**src/rtl/sequenciador_if.sv**
```systemverilog
// Button/control inputs and registered state-code outputs of the sequencer.
// The state code is consumed by the downstream interpretador decoder.
interface sequenciador_if;
    logic       botao;
    logic       pausa;
    logic       ciclico;
    logic [4:0] estado;
    logic       ocupado;
    logic       fim;

    modport master (output botao, pausa, ciclico, input estado, ocupado, fim);
    modport slave  (input botao, pausa, ciclico, output estado, ocupado, fim);
endinterface

```
**src/rtl/sequenciador.sv**
```systemverilog
// Steps a 5-bit state code through 0..ULTIMO at a prescaled rate on each button press.
// All outputs are registered so the downstream decoder never sees glitches.
module sequenciador #(
    parameter int unsigned DIVISOR = 25_000_000,
    parameter int unsigned ULTIMO  = 8,
    parameter logic [4:0]  APAGADO = 5'b01001
) (
    input logic          clk,
    input logic          rst_n,
    sequenciador_if.slave bus
);
    localparam int PW = (DIVISOR > 1) ? $clog2(DIVISOR) : 1;

    localparam logic [1:0] OCIOSO  = 2'd0;
    localparam logic [1:0] RODANDO = 2'd1;
    localparam logic [1:0] PAUSADO = 2'd2;
    localparam logic [1:0] FIM     = 2'd3;

    logic [1:0]    st_q, st_d;
    logic [4:0]    idx_q, idx_d;
    logic [PW-1:0] presc_q, presc_d;
    logic [4:0]    estado_q, estado_d;
    logic          ocupado_q, ocupado_d;
    logic          fim_q, fim_d;
    logic          s1_q, s2_q, s3_q;
    logic          press;

    // s3 remembers the previous synchronized level so a held button fires once
    assign press = s2_q & ~s3_q;

    always_comb begin
        st_d    = st_q;
        idx_d   = idx_q;
        presc_d = presc_q;
        fim_d   = 1'b0;
        case (st_q)
            OCIOSO, FIM: begin
                presc_d = '0;
                if (press) begin
                    st_d  = RODANDO;
                    idx_d = '0;
                end
            end
            RODANDO, PAUSADO: begin
                if (press) begin
                    st_d    = RODANDO;
                    idx_d   = '0;
                    presc_d = '0;
                end else if (bus.pausa) begin
                    st_d = PAUSADO;
                end else begin
                    // Leaving pause counts on the same edge, so a pause costs exactly its length
                    st_d = RODANDO;
                    if (presc_q == PW'(DIVISOR - 1)) begin
                        presc_d = '0;
                        if (idx_q < 5'(ULTIMO)) begin
                            idx_d = idx_q + 5'd1;
                        end else if (bus.ciclico) begin
                            idx_d = '0;
                        end else begin
                            st_d  = FIM;
                            fim_d = 1'b1;
                        end
                    end else begin
                        presc_d = presc_q + 1'b1;
                    end
                end
            end
            default: st_d = OCIOSO;
        endcase
        ocupado_d = (st_d == RODANDO) || (st_d == PAUSADO);
        estado_d  = ocupado_d ? idx_d : APAGADO;
    end

    always_ff @(posedge clk or negedge rst_n) begin
        if (!rst_n) begin
            st_q      <= OCIOSO;
            idx_q     <= '0;
            presc_q   <= '0;
            estado_q  <= APAGADO;
            ocupado_q <= 1'b0;
            fim_q     <= 1'b0;
            s1_q      <= 1'b0;
            s2_q      <= 1'b0;
            s3_q      <= 1'b0;
        end else begin
            st_q      <= st_d;
            idx_q     <= idx_d;
            presc_q   <= presc_d;
            estado_q  <= estado_d;
            ocupado_q <= ocupado_d;
            fim_q     <= fim_d;
            s1_q      <= bus.botao;
            s2_q      <= s1_q;
            s3_q      <= s2_q;
        end
    end

    assign bus.estado  = estado_q;
    assign bus.ocupado = ocupado_q;
    assign bus.fim     = fim_q;
endmodule
```
**src/flat_wrapper.sv**
```systemverilog
// flat-port wrapper written by rule: the top's interface ports become plain ports
module sequenciador_flat 
#(
    parameter int unsigned DIVISOR = 25_000_000,
    parameter int unsigned ULTIMO  = 8,
    parameter logic [4:0]  APAGADO = 5'b01001
)
  (clk, rst_n, bus_botao, bus_pausa, bus_ciclico, bus_estado, bus_ocupado, bus_fim);
  sequenciador_if bus_i ();
  input logic clk;
  input logic rst_n;
  input wire logic [$bits(bus_i.botao)-1:0] bus_botao;
  input wire logic [$bits(bus_i.pausa)-1:0] bus_pausa;
  input wire logic [$bits(bus_i.ciclico)-1:0] bus_ciclico;
  output wire logic [$bits(bus_i.estado)-1:0] bus_estado;
  output wire logic [$bits(bus_i.ocupado)-1:0] bus_ocupado;
  output wire logic [$bits(bus_i.fim)-1:0] bus_fim;
  assign bus_i.botao = bus_botao;
  assign bus_i.pausa = bus_pausa;
  assign bus_i.ciclico = bus_ciclico;
  assign bus_estado = bus_i.estado;
  assign bus_ocupado = bus_i.ocupado;
  assign bus_fim = bus_i.fim;
  sequenciador #(.DIVISOR(DIVISOR), .ULTIMO(ULTIMO), .APAGADO(APAGADO)) u_core (.clk(clk), .rst_n(rst_n), .bus(bus_i));
endmodule
```
**config.mk**
```make
export PLATFORM = asap7
export DESIGN_NAME = sequenciador_flat
export DESIGN_NICKNAME = d
export VERILOG_FILES = /design/src/rtl/sequenciador_if.sv /design/src/rtl/sequenciador.sv /design/src/flat_wrapper.sv
export SDC_FILE = /design/constraint.sdc
export NUM_CORES = 1
export LEC_CHECK = 0
export BUFFER_PORTS_ARGS = -buffer_cell BUFx3_ASAP7_75t_R
export CELL_PAD_IN_SITES_DETAIL_PLACEMENT = 1
export CELL_PAD_IN_SITES_GLOBAL_PLACEMENT = 1
export CORE_MARGIN = 2
export CORE_UTILIZATION = 50
export CORNER = TC
export DETAILED_ROUTE_END_ITERATION = 10
export PLACE_DENSITY_LB_ADDON = 0.2
export RECOVER_POWER = 100
export SYNTH_ARGS = -nofsm -noshare
export SYNTH_HDL_FRONTEND = slang
export SYNTH_SLANG_ARGS = --single-unit
```
**constraint.sdc**
```tcl
# times in ps, capacitances in fF
create_clock -name clk -period 440 [get_ports clk]
set_input_delay 88 -clock clk [delete_from_list [all_inputs] [get_ports clk]]
set_output_delay 88 -clock clk [all_outputs]
set_load 2 [all_outputs]
```
# After elaboration in Yosys (flattened, before gate mapping)
# Cells that the tools add are included.
# totals
wordCells,50
ff_bits,42
out_inout_bits,7
in_bits,5
# classes
reduce_logical,4
n_eq_ne,7
n_addsub,2
bitwise,2
muxes,25
n_lt_le_gt_ge,1
# op_table
cell,n
25-bit two-way mux,3
25-bit case mux with 2 select lines,1
5-bit two-way mux,7
"25-bit by 1-bit adder with 25-bit output, second input constant",1
"25-bit == test, second input constant",1
2-bit two-way mux,6
5-bit case mux with 2 select lines,1
"2-bit == test, second input constant",3
1-bit two-way mux,6
"5-bit by 1-bit adder with 5-bit output, second input constant",1
"5-bit by 4-bit less-than comparator with 1-bit output, second input constant",1
"2-bit by 1-bit == test with 1-bit output, second input constant",2
2-bit case mux with 2 select lines,1
2-bit OR reduction,2
"3-bit by 2-bit != test with 1-bit output, second input constant",1
2-bit logical NOT,1
1-bit AND,1
1-bit logical OR,1
1-bit NOT,1

# Depth between registers and ports, before layout
# Gate-level depths: netlist (run 1).
# depth
depth_word,9
depth_mapped,8
mapped_depth_nobuf,6

# Worst setup path after synthesis (run 1)
# No wires, ideal clock.
# synth_path
path_kind,register to register
startpoint,register u_core.presc_q[0]
endpoint,register u_core.presc_q[24]
path_buffers,3
stages_incl_launch_ff,9
t_arrival_ps,309.4
path_slack_ps,110.8
path_cell_list,DFFASRHQNx1 -> OR4x2 -> OR3x1 -> BUFx6f -> OR4x1 -> BUFx6f -> BUFx12f -> OAI21x1 -> AND3x2
# synth_between
elab_chain_cells,5
elab_cells_between_ends,6
# synth_rtl
element,line_no,source
"start, declared",sequenciador.sv:21,"logic [PW-1:0] presc_q, presc_d;"
"start signal, assigned",sequenciador.sv:89,presc_q <= presc_d;
25-bit by 1-bit adder with 25-bit output / 25-bit == test (equally long branches),"sequenciador.sv:65, sequenciador.sv:54",
25-bit two-way mux *,sequenciador.sv:54,if (presc_q == PW'(DIVISOR - 1)) begin
25-bit two-way mux *,sequenciador.sv:49,end else if (bus.pausa) begin
25-bit two-way mux *,sequenciador.sv:45,if (press) begin
25-bit case mux with 2 select lines *,sequenciador.sv:36,case (st_q)
# Every way passes the cells marked *; elsewhere a longest branch is shown, timed or not. The select of a mux whose other input is x is not followed.
# A chain may end at the register's enable or synchronous reset.

# Worst setup path in the final report (run 1)
# Ends and elaborated chain as after synthesis.

==> flow_metrics.env, run 1 <==
export IMPL_detailroute_via_count=2185
export IMPL_synth_area_leaders="DFFASRHQNx1_ASAP7_75t_R 49%, OAI21x1_ASAP7_75t_R 5.3%, OA211x2_ASAP7_75t_R 5.0%"
export IMPL_crit_path_end_kind="flop"
export IMPL_n_fill_cell=449
export IMPL_post_synth_cell_area_avg_um2=0.1524
export IMPL_core_area_um2=62.58
export IMPL_first_global_vias=2095
export IMPL_fraction_of_synthesized_cell_area_in_xor_and_xnor_cells_pct=2.447
export IMPL_setup_viols_final=0
export IMPL_post_synthesis_share_of_cell_area_spent_on_full_adders_half_adders_and_majority_gates_pct=0
export IMPL_post_synth_top_area_cell="DFFASRHQNx1_ASAP7_75t_R"
export IMPL_vdd_drop_max_mv=1.753
export IMPL_hold_buffers=0
export IMPL_grt_start_max_net_pins=43
export IMPL_rows=29
export IMPL_post_synth_instance_area_um2=32.78
export IMPL_drv_max_cap_violation_count=0
export IMPL_holdCritPathClass="primary input to flop"
export IMPL_post_route_worst_setup_slack_ps=66.94
export IMPL_cts_clk_slew_worst_paths_ps=40
export IMPL_timing_max_slew_rel_slack_pct=43.07
export IMPL_track_usage_pct=5.099
export IMPL_number_of_nets_with_antenna_violations_after_detailed_routing=0
export IMPL_minimum_setup_slack_after_placement_ps=74.44
export IMPL_ys_types=29
export IMPL_starting_density_of_the_core_pct=52.38
export IMPL_wirelength_um=598
export IMPL_wl_per_cell_um=1.834
export IMPL_yosysSeqAreaShare_pct=48.58
export IMPL_synth_cells=215
export IMPL_fp_dieArea_um2=146.3
export IMPL_dominant_combinational_cell_family_by_area_after_synthesis="simple AND/OR/NAND/NOR gates"
export IMPL_post_synthesis_register_bit_count=42
export IMPL_post_route_drc_count=0
export IMPL_numPortBuffers=11
export IMPL_clock_fmax_ghz=2.681
export IMPL_slew_violations=0
export IMPL_die_height_um=12.10
export IMPL_final_weighted_congestion_in_routability_driven_placement=0.5365
export IMPL_fin_setup_tns_ps=0
export IMPL_power_density_nw_per_um2=6691
export IMPL_finalNetCount=272
export IMPL_design_portCount=12
export IMPL_ctsResizeCount=0
export IMPL_htree_num_levels=2
export IMPL_arrival_time_at_the_worst_endpoint_ps=411
export IMPL_post_route_period_util_pct=84.79
export IMPL_timing_hold_violations_final=0
export IMPL_clock_skew_final_ps=5.523
export IMPL_worst_slew_pin_transition_ps=182.2
export IMPL_vias_per_cell=6.702
export IMPL_global_route_wire_length_before_repair_um=998
export IMPL_tritoncts="built"
export IMPL_number_of_detailed_route_iterations_in_the_first_pass=2
export IMPL_die_width_um=12.10
export IMPL_synth_compound_area_share_pct=14.72
export IMPL_antennaDiodeCount=0
export IMPL_synth_warning_count=1
export IMPL_cts_buffer_depth=2
export IMPL_fraction_of_final_layout_cells_with_drive_strength_greater_than_1_pct=23.88
export IMPL_clk_latency_ps=55
export IMPL_ctsRootBufferMaster="BUFx2_ASAP7_75t_R"
export IMPL_worst_path_max_fanout=15
export IMPL_power_static_leakage_nw=24.67
export IMPL_globalRoute_totalOverflow=0
export IMPL_cts_made_buffers=5
export IMPL_cts_sinks=42
export IMPL_setup_repair_after_global_routing_missed_its_margin="false"
export IMPL_synth_simple_gate_area_share_pct=28.87
export IMPL_cp_start_kind="flop"
export IMPL_run_status="finished, final reports clean"
export IMPL_area_growth_synth_to_finish_pct=13.12
export IMPL_cts_setup_buffers=0
export IMPL_dp_hpwl_um=457.6
export IMPL_final_period_minus_worst_setup_slack_ps=373.1
export IMPL_required_ps=478
export IMPL_detailedRoute_firstIterationViolations=94
export IMPL_yosysTopAreaCellShare_pct=48.58
export IMPL_worstSetupPathType="flop to flop"
## layout by cell type, fill, tap and decap left out, types with 3 or more instances in the layout
| cell | n |
|---|---|
| DFFASRHQNx1_ASAP7_75t_R | 42 |
| TIEHIx1_ASAP7_75t_R | 42 |
| INVx1_ASAP7_75t_R | 18 |
| OR3x1_ASAP7_75t_R | 17 |
| OAI21x1_ASAP7_75t_R | 15 |
| BUFx2_ASAP7_75t_R | 15 |
| OA211x2_ASAP7_75t_R | 14 |
| NAND2x1_ASAP7_75t_R | 12 |
| AND3x1_ASAP7_75t_R | 12 |
| NOR2x1_ASAP7_75t_R | 11 |
| OR4x1_ASAP7_75t_R | 11 |
| AND4x1_ASAP7_75t_R | 8 |
| OR2x2_ASAP7_75t_R | 8 |
| AND2x2_ASAP7_75t_R | 7 |
| AO21x1_ASAP7_75t_R | 6 |
| XOR2x2_ASAP7_75t_R | 5 |
| OA21x2_ASAP7_75t_R | 5 |
| AND5x1_ASAP7_75t_R | 4 |
| NOR3x1_ASAP7_75t_R | 3 |
## layer usage
layer  GRT usage (%)  up-vias  wire length (um)
M2             10.70     1246               224
M7                 0        -                 0
M3             11.11       98               320
M1                 -      827                 -
M4             1.476       14                39
M5             1.323        0                14
M6                 0        0                 0
## sequential cells by signal, indices dropped and copies added, names as in the netlist, 2 cells and up
signal             flops
u_core.bus.estado      5
u_core.idx_q           5
u_core.presc_q        25
u_core.st_q            2
## layout make-up
class | count | area, um2 | area share [%]
inverter | 18 | 0.7873 | 2.123
clock inverter | 1 | 0.07290 | 0.1966
tap | 58 | 1.691 | 4.562
tie | 42 | 1.837 | 4.955
timing repair buffer | 12 | 0.9040 | 2.438
multi-input combinational | 146 | 15.09 | 40.70
clock buffer | 7 | 0.7727 | 2.084
sequential | 42 | 15.92 | 42.94
## logic make-up after synthesis
group                  after synthesis
buffers and inverters               26
XOR/XNOR                             5
flip-flops                          42
AND/OR/NAND/NOR                     99
other                                1
AO/OA/AOI/OAI                       42
## worst paths after layout
kind | startpoint | end | slack [ps] | cells after the start
min in group asynchronous | rst_n | u_core.bus.estado[2] | 61 | 1
worst min register to register | u_core.s1_q | u_core.s2_q | 45 | 1
worst max-delay path | u_core.presc_q[0] | u_core.presc_q[24] | 67 | 5
worst max register to register | u_core.presc_q[0] | u_core.presc_q[24] | 67 | 5
max in group asynchronous | rst_n | u_core.bus.estado[0] | 302 | 1
worst min-delay path | bus_botao | u_core.s1_q | 25 | 1
## power breakdown
group / total, W / internal [W] / switching, W
Sequential: 0.0000924 / 0.0000840 / 0.00000837
Combinational: 0.0000872 / 0.0000303 / 0.0000568
Clock: 0.0000685 / 0.0000315 / 0.0000370
Total: 0.000248 / 0.000146 / 0.000102
## synthesized netlist by cell type, drive strengths merged
| cell type | instances |
|---|---|
| AO211 | 1 |
| AO21 | 6 |
| TIEHI | 1 |
| NAND2 | 12 |
| DFFASRHQN | 42 |
| INV | 18 |
| OA211 | 14 |
| NOR2 | 11 |
| AND4 | 8 |
| OR3 | 17 |
| BUF | 8 |
| NOR3 | 3 |
| OAI21 | 15 |
| OA21 | 5 |
| OR5 | 1 |
| AOI211 | 1 |
| AND3 | 14 |
| OR2 | 9 |
| AND2 | 7 |
| NAND3 | 1 |
| XOR2 | 5 |
| OR4 | 12 |
| AND5 | 4 |
## stage by stage
stage	total power (W)	hold slack (ps)	utilization (%)	cell area (um2)	std cells
floorplan	0.0001711	46.63	-	34.57	256
global placement	0.0001834	49.36	58.13	36.38	318
detailed placement	0.0001843	48.07	58.13	36.38	318
CTS	0.0002506	23.22	59.48	37.22	326
global route	0.0002577	20.83	59.25	37.08	326
finish	0.0002481	25.23	59.25	37.08	326
## worst max-delay path, stage by stage (launching register included)
cell and delay [ps]:
DFFASRHQNx1_ASAP7_75t_R 88, OR4x2_ASAP7_75t_R 59, OR3x1_ASAP7_75t_R 54, OR4x1_ASAP7_75t_R 90, OAI21x1_ASAP7_75t_R 29, AND3x2_ASAP7_75t_R 31
(Power assumes the default switching activity.)
==> inputs of run 2 (changes only) <==
clock period = 380 ps   (was 440 ps; I/O delays follow)
==> flow_metrics.env, run 2 (synthesis gave the netlist of run 1 again) <==
export IMPL_run_status="finished, final reports clean"
export IMPL_final_period_minus_worst_setup_slack_ps=351.7
export IMPL_wl_per_cell_um=1.851
export IMPL_timing_hold_ws_ps=11.40
export IMPL_fp_dieArea_um2=146.3
export IMPL_grt_start_max_net_pins=43
export IMPL_regToRegStartpoint="u_core.st_q[0]"
export IMPL_first_global_vias=2108
export IMPL_grt_use_m4_pct=1.208
export IMPL_drv_max_cap_violation_count=0
export IMPL_post_route_period_util_pct=92.55
export IMPL_cp_start_kind="flop"
export IMPL_detailroute_via_count=2224
export IMPL_worst_r2r_path_depth=5
export IMPL_cts_sinks=42
export IMPL_whs_path_depth=1
export IMPL_final_weighted_congestion_in_routability_driven_placement=0.5452
export IMPL_holdPathEnd="u_core.s1_q"
export IMPL_numPortBuffers=11
export IMPL_setup_repair_after_global_routing_missed_its_margin="false"
export IMPL_r2r_slack_ps=28
export IMPL_tritoncts="built"
export IMPL_slew_violations=0
export IMPL_vias_per_cell=6.780
export IMPL_finalNetCount=274
export IMPL_track_usage_pct=5.172
export IMPL_setup_viols_final=0
export IMPL_non_filler_instance_count_after_layout=328
export IMPL_power_static_leakage_nw=24.53
export IMPL_cts_setup_buffers=0
export IMPL_wirelength_um=607
export IMPL_cts_clk_slew_worst_paths_ps=43
export IMPL_m4RoutedLength_um=35
export IMPL_dp_hpwl_um=456.6
export IMPL_clk_latency_ps=57
export IMPL_largest_register="u_core.presc_q"
export IMPL_vdd_drop_max_mv=1.721
export IMPL_timing_max_slew_rel_slack_pct=40.89
export IMPL_dp_cells=320
export IMPL_globalRoute_busiestLayer="M3"
export IMPL_postPlaceCellArea_um2=36.55
export IMPL_detailedRoute_firstIterationViolations=83
export IMPL_number_of_nets_with_antenna_violations_after_detailed_routing=0
export IMPL_area_growth_synth_to_finish_pct=12.90
export IMPL_crit_path_end_kind="flop"
export IMPL_globalRoute_totalOverflow=0
export IMPL_number_of_detailed_route_iterations_in_the_first_pass=4
export IMPL_m2_usage_pct=11.24
export IMPL_m3_wire_len_um=326
export IMPL_worstSetupPathType="flop to flop"
export IMPL_clock_fmax_ghz=2.843
export IMPL_layout_cell_area_non_filler_um2=37.00
export IMPL_required_ps=420
export IMPL_starting_density_of_the_core_pct=52.38
export IMPL_worst_slew_pin_transition_ps=189.2
export IMPL_crit_reg2reg_capture="u_core.presc_q[23]"
export IMPL_ctsRootBufferMaster="BUFx2_ASAP7_75t_R"
export IMPL_design_portCount=12
export IMPL_antennaDiodeCount=0
export IMPL_worstHoldStart="bus_botao"
export IMPL_cts_buffer_depth=2
export IMPL_global_route_wire_length_before_repair_mm=1.028
export IMPL_htree_num_levels=2
export IMPL_die_width_um=12.10
export IMPL_core_area_um2=62.58
export IMPL_m2_length_um=234
export IMPL_p_total_w=0.0002723
export IMPL_layout_common_cells="42 x DFFASRHQNx1_ASAP7_75t_R, 42 x TIEHIx1_ASAP7_75t_R, 18 x INVx1_ASAP7_75t_R"
export IMPL_fraction_of_final_layout_cells_with_drive_strength_greater_than_1_pct=24.44
export IMPL_clock_skew_final_ps=6.936
export IMPL_die_height_um=12.10
export IMPL_use_m3_pct=11.31
export IMPL_worst_path_max_fanout=15
export IMPL_largest_register_ffs=25
export IMPL_timing_hold_violations_final=0
export IMPL_fin_setup_tns_ps=0
export IMPL_rows=29
export IMPL_hold_buffers=0
export IMPL_power_density_nw_per_um2=7358
export IMPL_holdCritPathClass="primary input to flop"
export IMPL_arrival_time_at_the_worst_endpoint_ps=391
export IMPL_post_route_drc_count=0
export IMPL_ctsResizeCount=0
export IMPL_cts_made_buffers=5
run 2: area by class of cell:
cell class / count / area (um2)
Sequential cell: 42 / 15.92
Tie cell: 42 / 1.837
Clock inverter: 3 / 0.2479
Inverter: 18 / 0.7873
Clock buffer: 5 / 0.3645
Multi-Input combinational cell: 146 / 15.09
Fill cell: 441 / 25.57
Tap cell: 58 / 1.691
Timing Repair Buffer: 14 / 1.064
run 2: power breakdown:
group / switching [W] / internal, W / total [W]
combinational: 0.0000680 / 0.0000366 / 0.000105
sequential: 0.00000790 / 0.0000972 / 0.000105
clock: 0.0000453 / 0.0000172 / 0.0000625
total: 0.000121 / 0.000151 / 0.000272
run 2: metrics by stage:
| step | setup WS [ps] | util (%) |
|---|---|---|
| after CTS | 30.88 | 59.39 |
| after detailed placement | 39.83 | 58.41 |
| final | 28.32 | 59.13 |
| after global placement | 45.32 | 58.41 |
| after floorplan | 50.79 | - |
| after global routing | 19.46 | 59.13 |
run 2: routing by layer:
layer | up-vias | part of all wire, %
M4 | 11 | 5.8
M5 | 0 | 1.8
M2 | 1292 | 39
M1 | 831 | -
M6 | 0 | 0
M7 | - | 0
M3 | 90 | 54
run 2: worst max-delay path: stages, from the launching register on:
cell                     delay (ps)
DFFASRHQNx1_ASAP7_75t_R          81
XOR2x2_ASAP7_75t_R               50
OA211x2_ASAP7_75t_R              45
OR4x1_ASAP7_75t_R                74
OR2x4_ASAP7_75t_R                54
AND3x2_ASAP7_75t_R               28
run 2: worst max-delay path by stage:
stage	start	endpoint	slack, ps	cells past startpoint
after global placement	u_core.st_q[0]	u_core.presc_q[23]	45	5
after floorplan	u_core.presc_q[0]	u_core.presc_q[24]	51	8
final	u_core.st_q[0]	u_core.presc_q[23]	28	5
after detailed placement	u_core.st_q[0]	u_core.presc_q[23]	40	5
after CTS	u_core.st_q[0]	u_core.presc_q[23]	31	5
after global routing	u_core.st_q[0]	u_core.presc_q[23]	19	5
==> inputs of run 3 (changes only) <==
clock period = 370 ps   (was 380 ps; I/O delays follow)
==> flow_metrics.env, run 3 (synthesis gave the netlist of run 1 again) <==
export IMPL_largest_register_ffs=25
export IMPL_layout_common_cells="42 x DFFASRHQNx1_ASAP7_75t_R, 42 x TIEHIx1_ASAP7_75t_R, 18 x INVx1_ASAP7_75t_R"
export IMPL_clock_skew_final_ps=5.788
export IMPL_htree_num_levels=2
export IMPL_slowest_stage="DFFASRHQNx1_ASAP7_75t_R"
export IMPL_area_growth_synth_to_finish_pct=13.83
export IMPL_timing_max_slew_rel_slack_pct=42.75
export IMPL_r2r_slack_ps=23
export IMPL_crit_cells=6
export IMPL_cts_clk_slew_worst_paths_ps=38
export IMPL_die_height_um=12.10
export IMPL_cts_made_buffers=5
export IMPL_timing_critical_path_to="u_core.presc_q[24]"
export IMPL_track_usage_pct=5.042
export IMPL_worst_path_max_fanout=15
export IMPL_share_seq_of_total_power_pct=36.3
export IMPL_netSwitchingFraction_pct=41.11
export IMPL_tritoncts="built"
export IMPL_core_area_um2=62.58
export IMPL_global_route_wire_length_before_repair_um=999
export IMPL_slew_violations=0
export IMPL_first_global_vias=2104
export IMPL_final_period_minus_worst_setup_slack_ps=347.1
export IMPL_worst_r2r_path_depth=6
export IMPL_run_status="finished, final reports clean"
export IMPL_clock_fmax_ghz=2.881
export IMPL_finalNetCount=275
export IMPL_antennaDiodeCount=0
export IMPL_wl_per_cell_um=1.790
export IMPL_die_width_um=12.10
export IMPL_vias_per_cell=6.672
export IMPL_p_comb_share_pct=36.3
export IMPL_hold_buffers=0
export IMPL_number_of_nets_with_antenna_violations_after_detailed_routing=0
export IMPL_non_filler_instance_count_after_layout=329
export IMPL_power_frac_clock_pct=27.4
export IMPL_dp_hpwl_um=439.3
export IMPL_cp_start_kind="flop"
export IMPL_timing_critical_path_slowest_cell_delay_ps=79
export IMPL_regToRegStartpoint="u_core.presc_q[5]"
export IMPL_critPathBufInv=1
export IMPL_crit_reg2reg_capture="u_core.presc_q[24]"
export IMPL_cts_setup_buffers=0
export IMPL_drv_max_cap_violation_count=0
export IMPL_globalRoute_totalOverflow=0
export IMPL_crit_path_end_kind="flop"
export IMPL_setup_repair_after_global_routing_missed_its_margin="false"
export IMPL_power_static_leakage_nw=25.07
export IMPL_worst_slew_pin_transition_ps=183.2
export IMPL_detailroute_via_count=2195
export IMPL_timing_critical_path_max_delay_family="simple AND/OR/NAND/NOR gates"
export IMPL_fraction_of_final_layout_cells_with_drive_strength_greater_than_1_pct=24.72
export IMPL_number_of_detailed_route_iterations_in_the_first_pass=2
export IMPL_required_ps=409
export IMPL_post_route_period_util_pct=93.81
export IMPL_critPathLaunch="u_core.presc_q[5]"
export IMPL_dp_cells=321
export IMPL_netSwitchingPower_w=0.0001222
export IMPL_ctsRootBufferMaster="BUFx2_ASAP7_75t_R"
export IMPL_rows=29
export IMPL_arrival_time_at_the_worst_endpoint_ps=386
export IMPL_fin_setup_tns_ps=0
export IMPL_cts_buffer_depth=2
export IMPL_power_density_nw_per_um2=7968
export IMPL_holdCritPathClass="primary input to flop"
export IMPL_wirelength_um=589
export IMPL_detailedRoute_firstIterationViolations=90
export IMPL_numPortBuffers=11
export IMPL_post_route_drc_count=0
export IMPL_setup_viols_final=0
export IMPL_starting_density_of_the_core_pct=52.38
export IMPL_worstSetupPathType="flop to flop"
export IMPL_cts_sinks=42
export IMPL_fp_dieArea_um2=146.3
export IMPL_timing_hold_violations_final=0
export IMPL_clk_latency_ps=56
export IMPL_final_weighted_congestion_in_routability_driven_placement=0.5383
export IMPL_grt_start_max_net_pins=43
export IMPL_design_portCount=12
export IMPL_vdd_drop_max_mv=2.320
export IMPL_ctsResizeCount=0
export IMPL_largest_register="u_core.presc_q"
export IMPL_cp_cell_sequence="OR4x2 > OR3x1 > OR4x1 > BUFx2 > OAI21x1 > AND3x2"
export IMPL_internal_power_w=0.0001750
run 3: cell count changes in the layout (fill, tap and decap cells not counted):
cell                previous run  this run
BUFx10_ASAP7_75t_R             0         2
INVx4_ASAP7_75t_R              2         0
BUFx2_ASAP7_75t_R             16        17
run 3: routing by layer:
layer | GRT usage (%) | vias to the layer above | routed length [um]
M1 | - | 833 | -
M2 | 11.18 | 1265 | 236
M3 | 10.57 | 87 | 307
M4 | 1.503 | 10 | 35
M5 | 1.130 | 0 | 9
M6 | 0 | 0 | 0
M7 | 0 | - | 0
run 3: power groups by stage:
stage | clock, W | combinational (W) | sequential [W]
floorplan | 0 | 0.0000915 | 0.000112
global placement | 0 | 0.000110 | 0.000111
detailed placement | 0 | 0.000111 | 0.000111
CTS | 0.0000824 | 0.000112 | 0.000108
global route | 0.0000863 | 0.000115 | 0.000108
finish | 0.0000814 | 0.000108 | 0.000108
run 3: worst min path at each step:
| stage | from | endpoint | slack [ps] | cells after the start |
|---|---|---|---|---|
| floorplan | u_core.s1_q | u_core.s2_q | 47 | 1 |
| global placement | u_core.s1_q | u_core.s2_q | 48 | 1 |
| detailed placement | u_core.s1_q | u_core.s2_q | 48 | 1 |
| CTS | bus_botao | u_core.s1_q | 8 | 1 |
| global route | bus_botao | u_core.s1_q | 5 | 1 |
| finish | bus_botao | u_core.s1_q | 12 | 1 |
run 3: stage by stage:
| stage | setup slack [ps] | utilization, % | cell area (um2) | power, W | hold slack (ps) |
|---|---|---|---|---|---|
| 2_1_floorplan | 40.79 | - | 34.57 | 0.0002035 | 46.63 |
| 3_3_place_gp | 46.85 | 58.55 | 36.64 | 0.0002208 | 47.58 |
| 3_5_place_dp | 39.91 | 58.55 | 36.64 | 0.0002226 | 48.40 |
| 4_1_cts | 33.40 | 59.90 | 37.49 | 0.0003018 | 8.335 |
| 5_1_grt | 13.96 | 59.62 | 37.31 | 0.0003095 | 4.906 |
| 6_report | 22.89 | 59.62 | 37.31 | 0.0002973 | 11.61 |
run 3: cell type report:
type,count,area [um2]
fillers,450,25.27
tie cells,42,1.837
clock inverters,1,0.07290
clock buffers,7,0.7727
flip-flops and latches,42,15.92
well taps,58,1.691
repair buffers,15,1.137
inverters,18,0.7873
multi-input cells,146,15.09
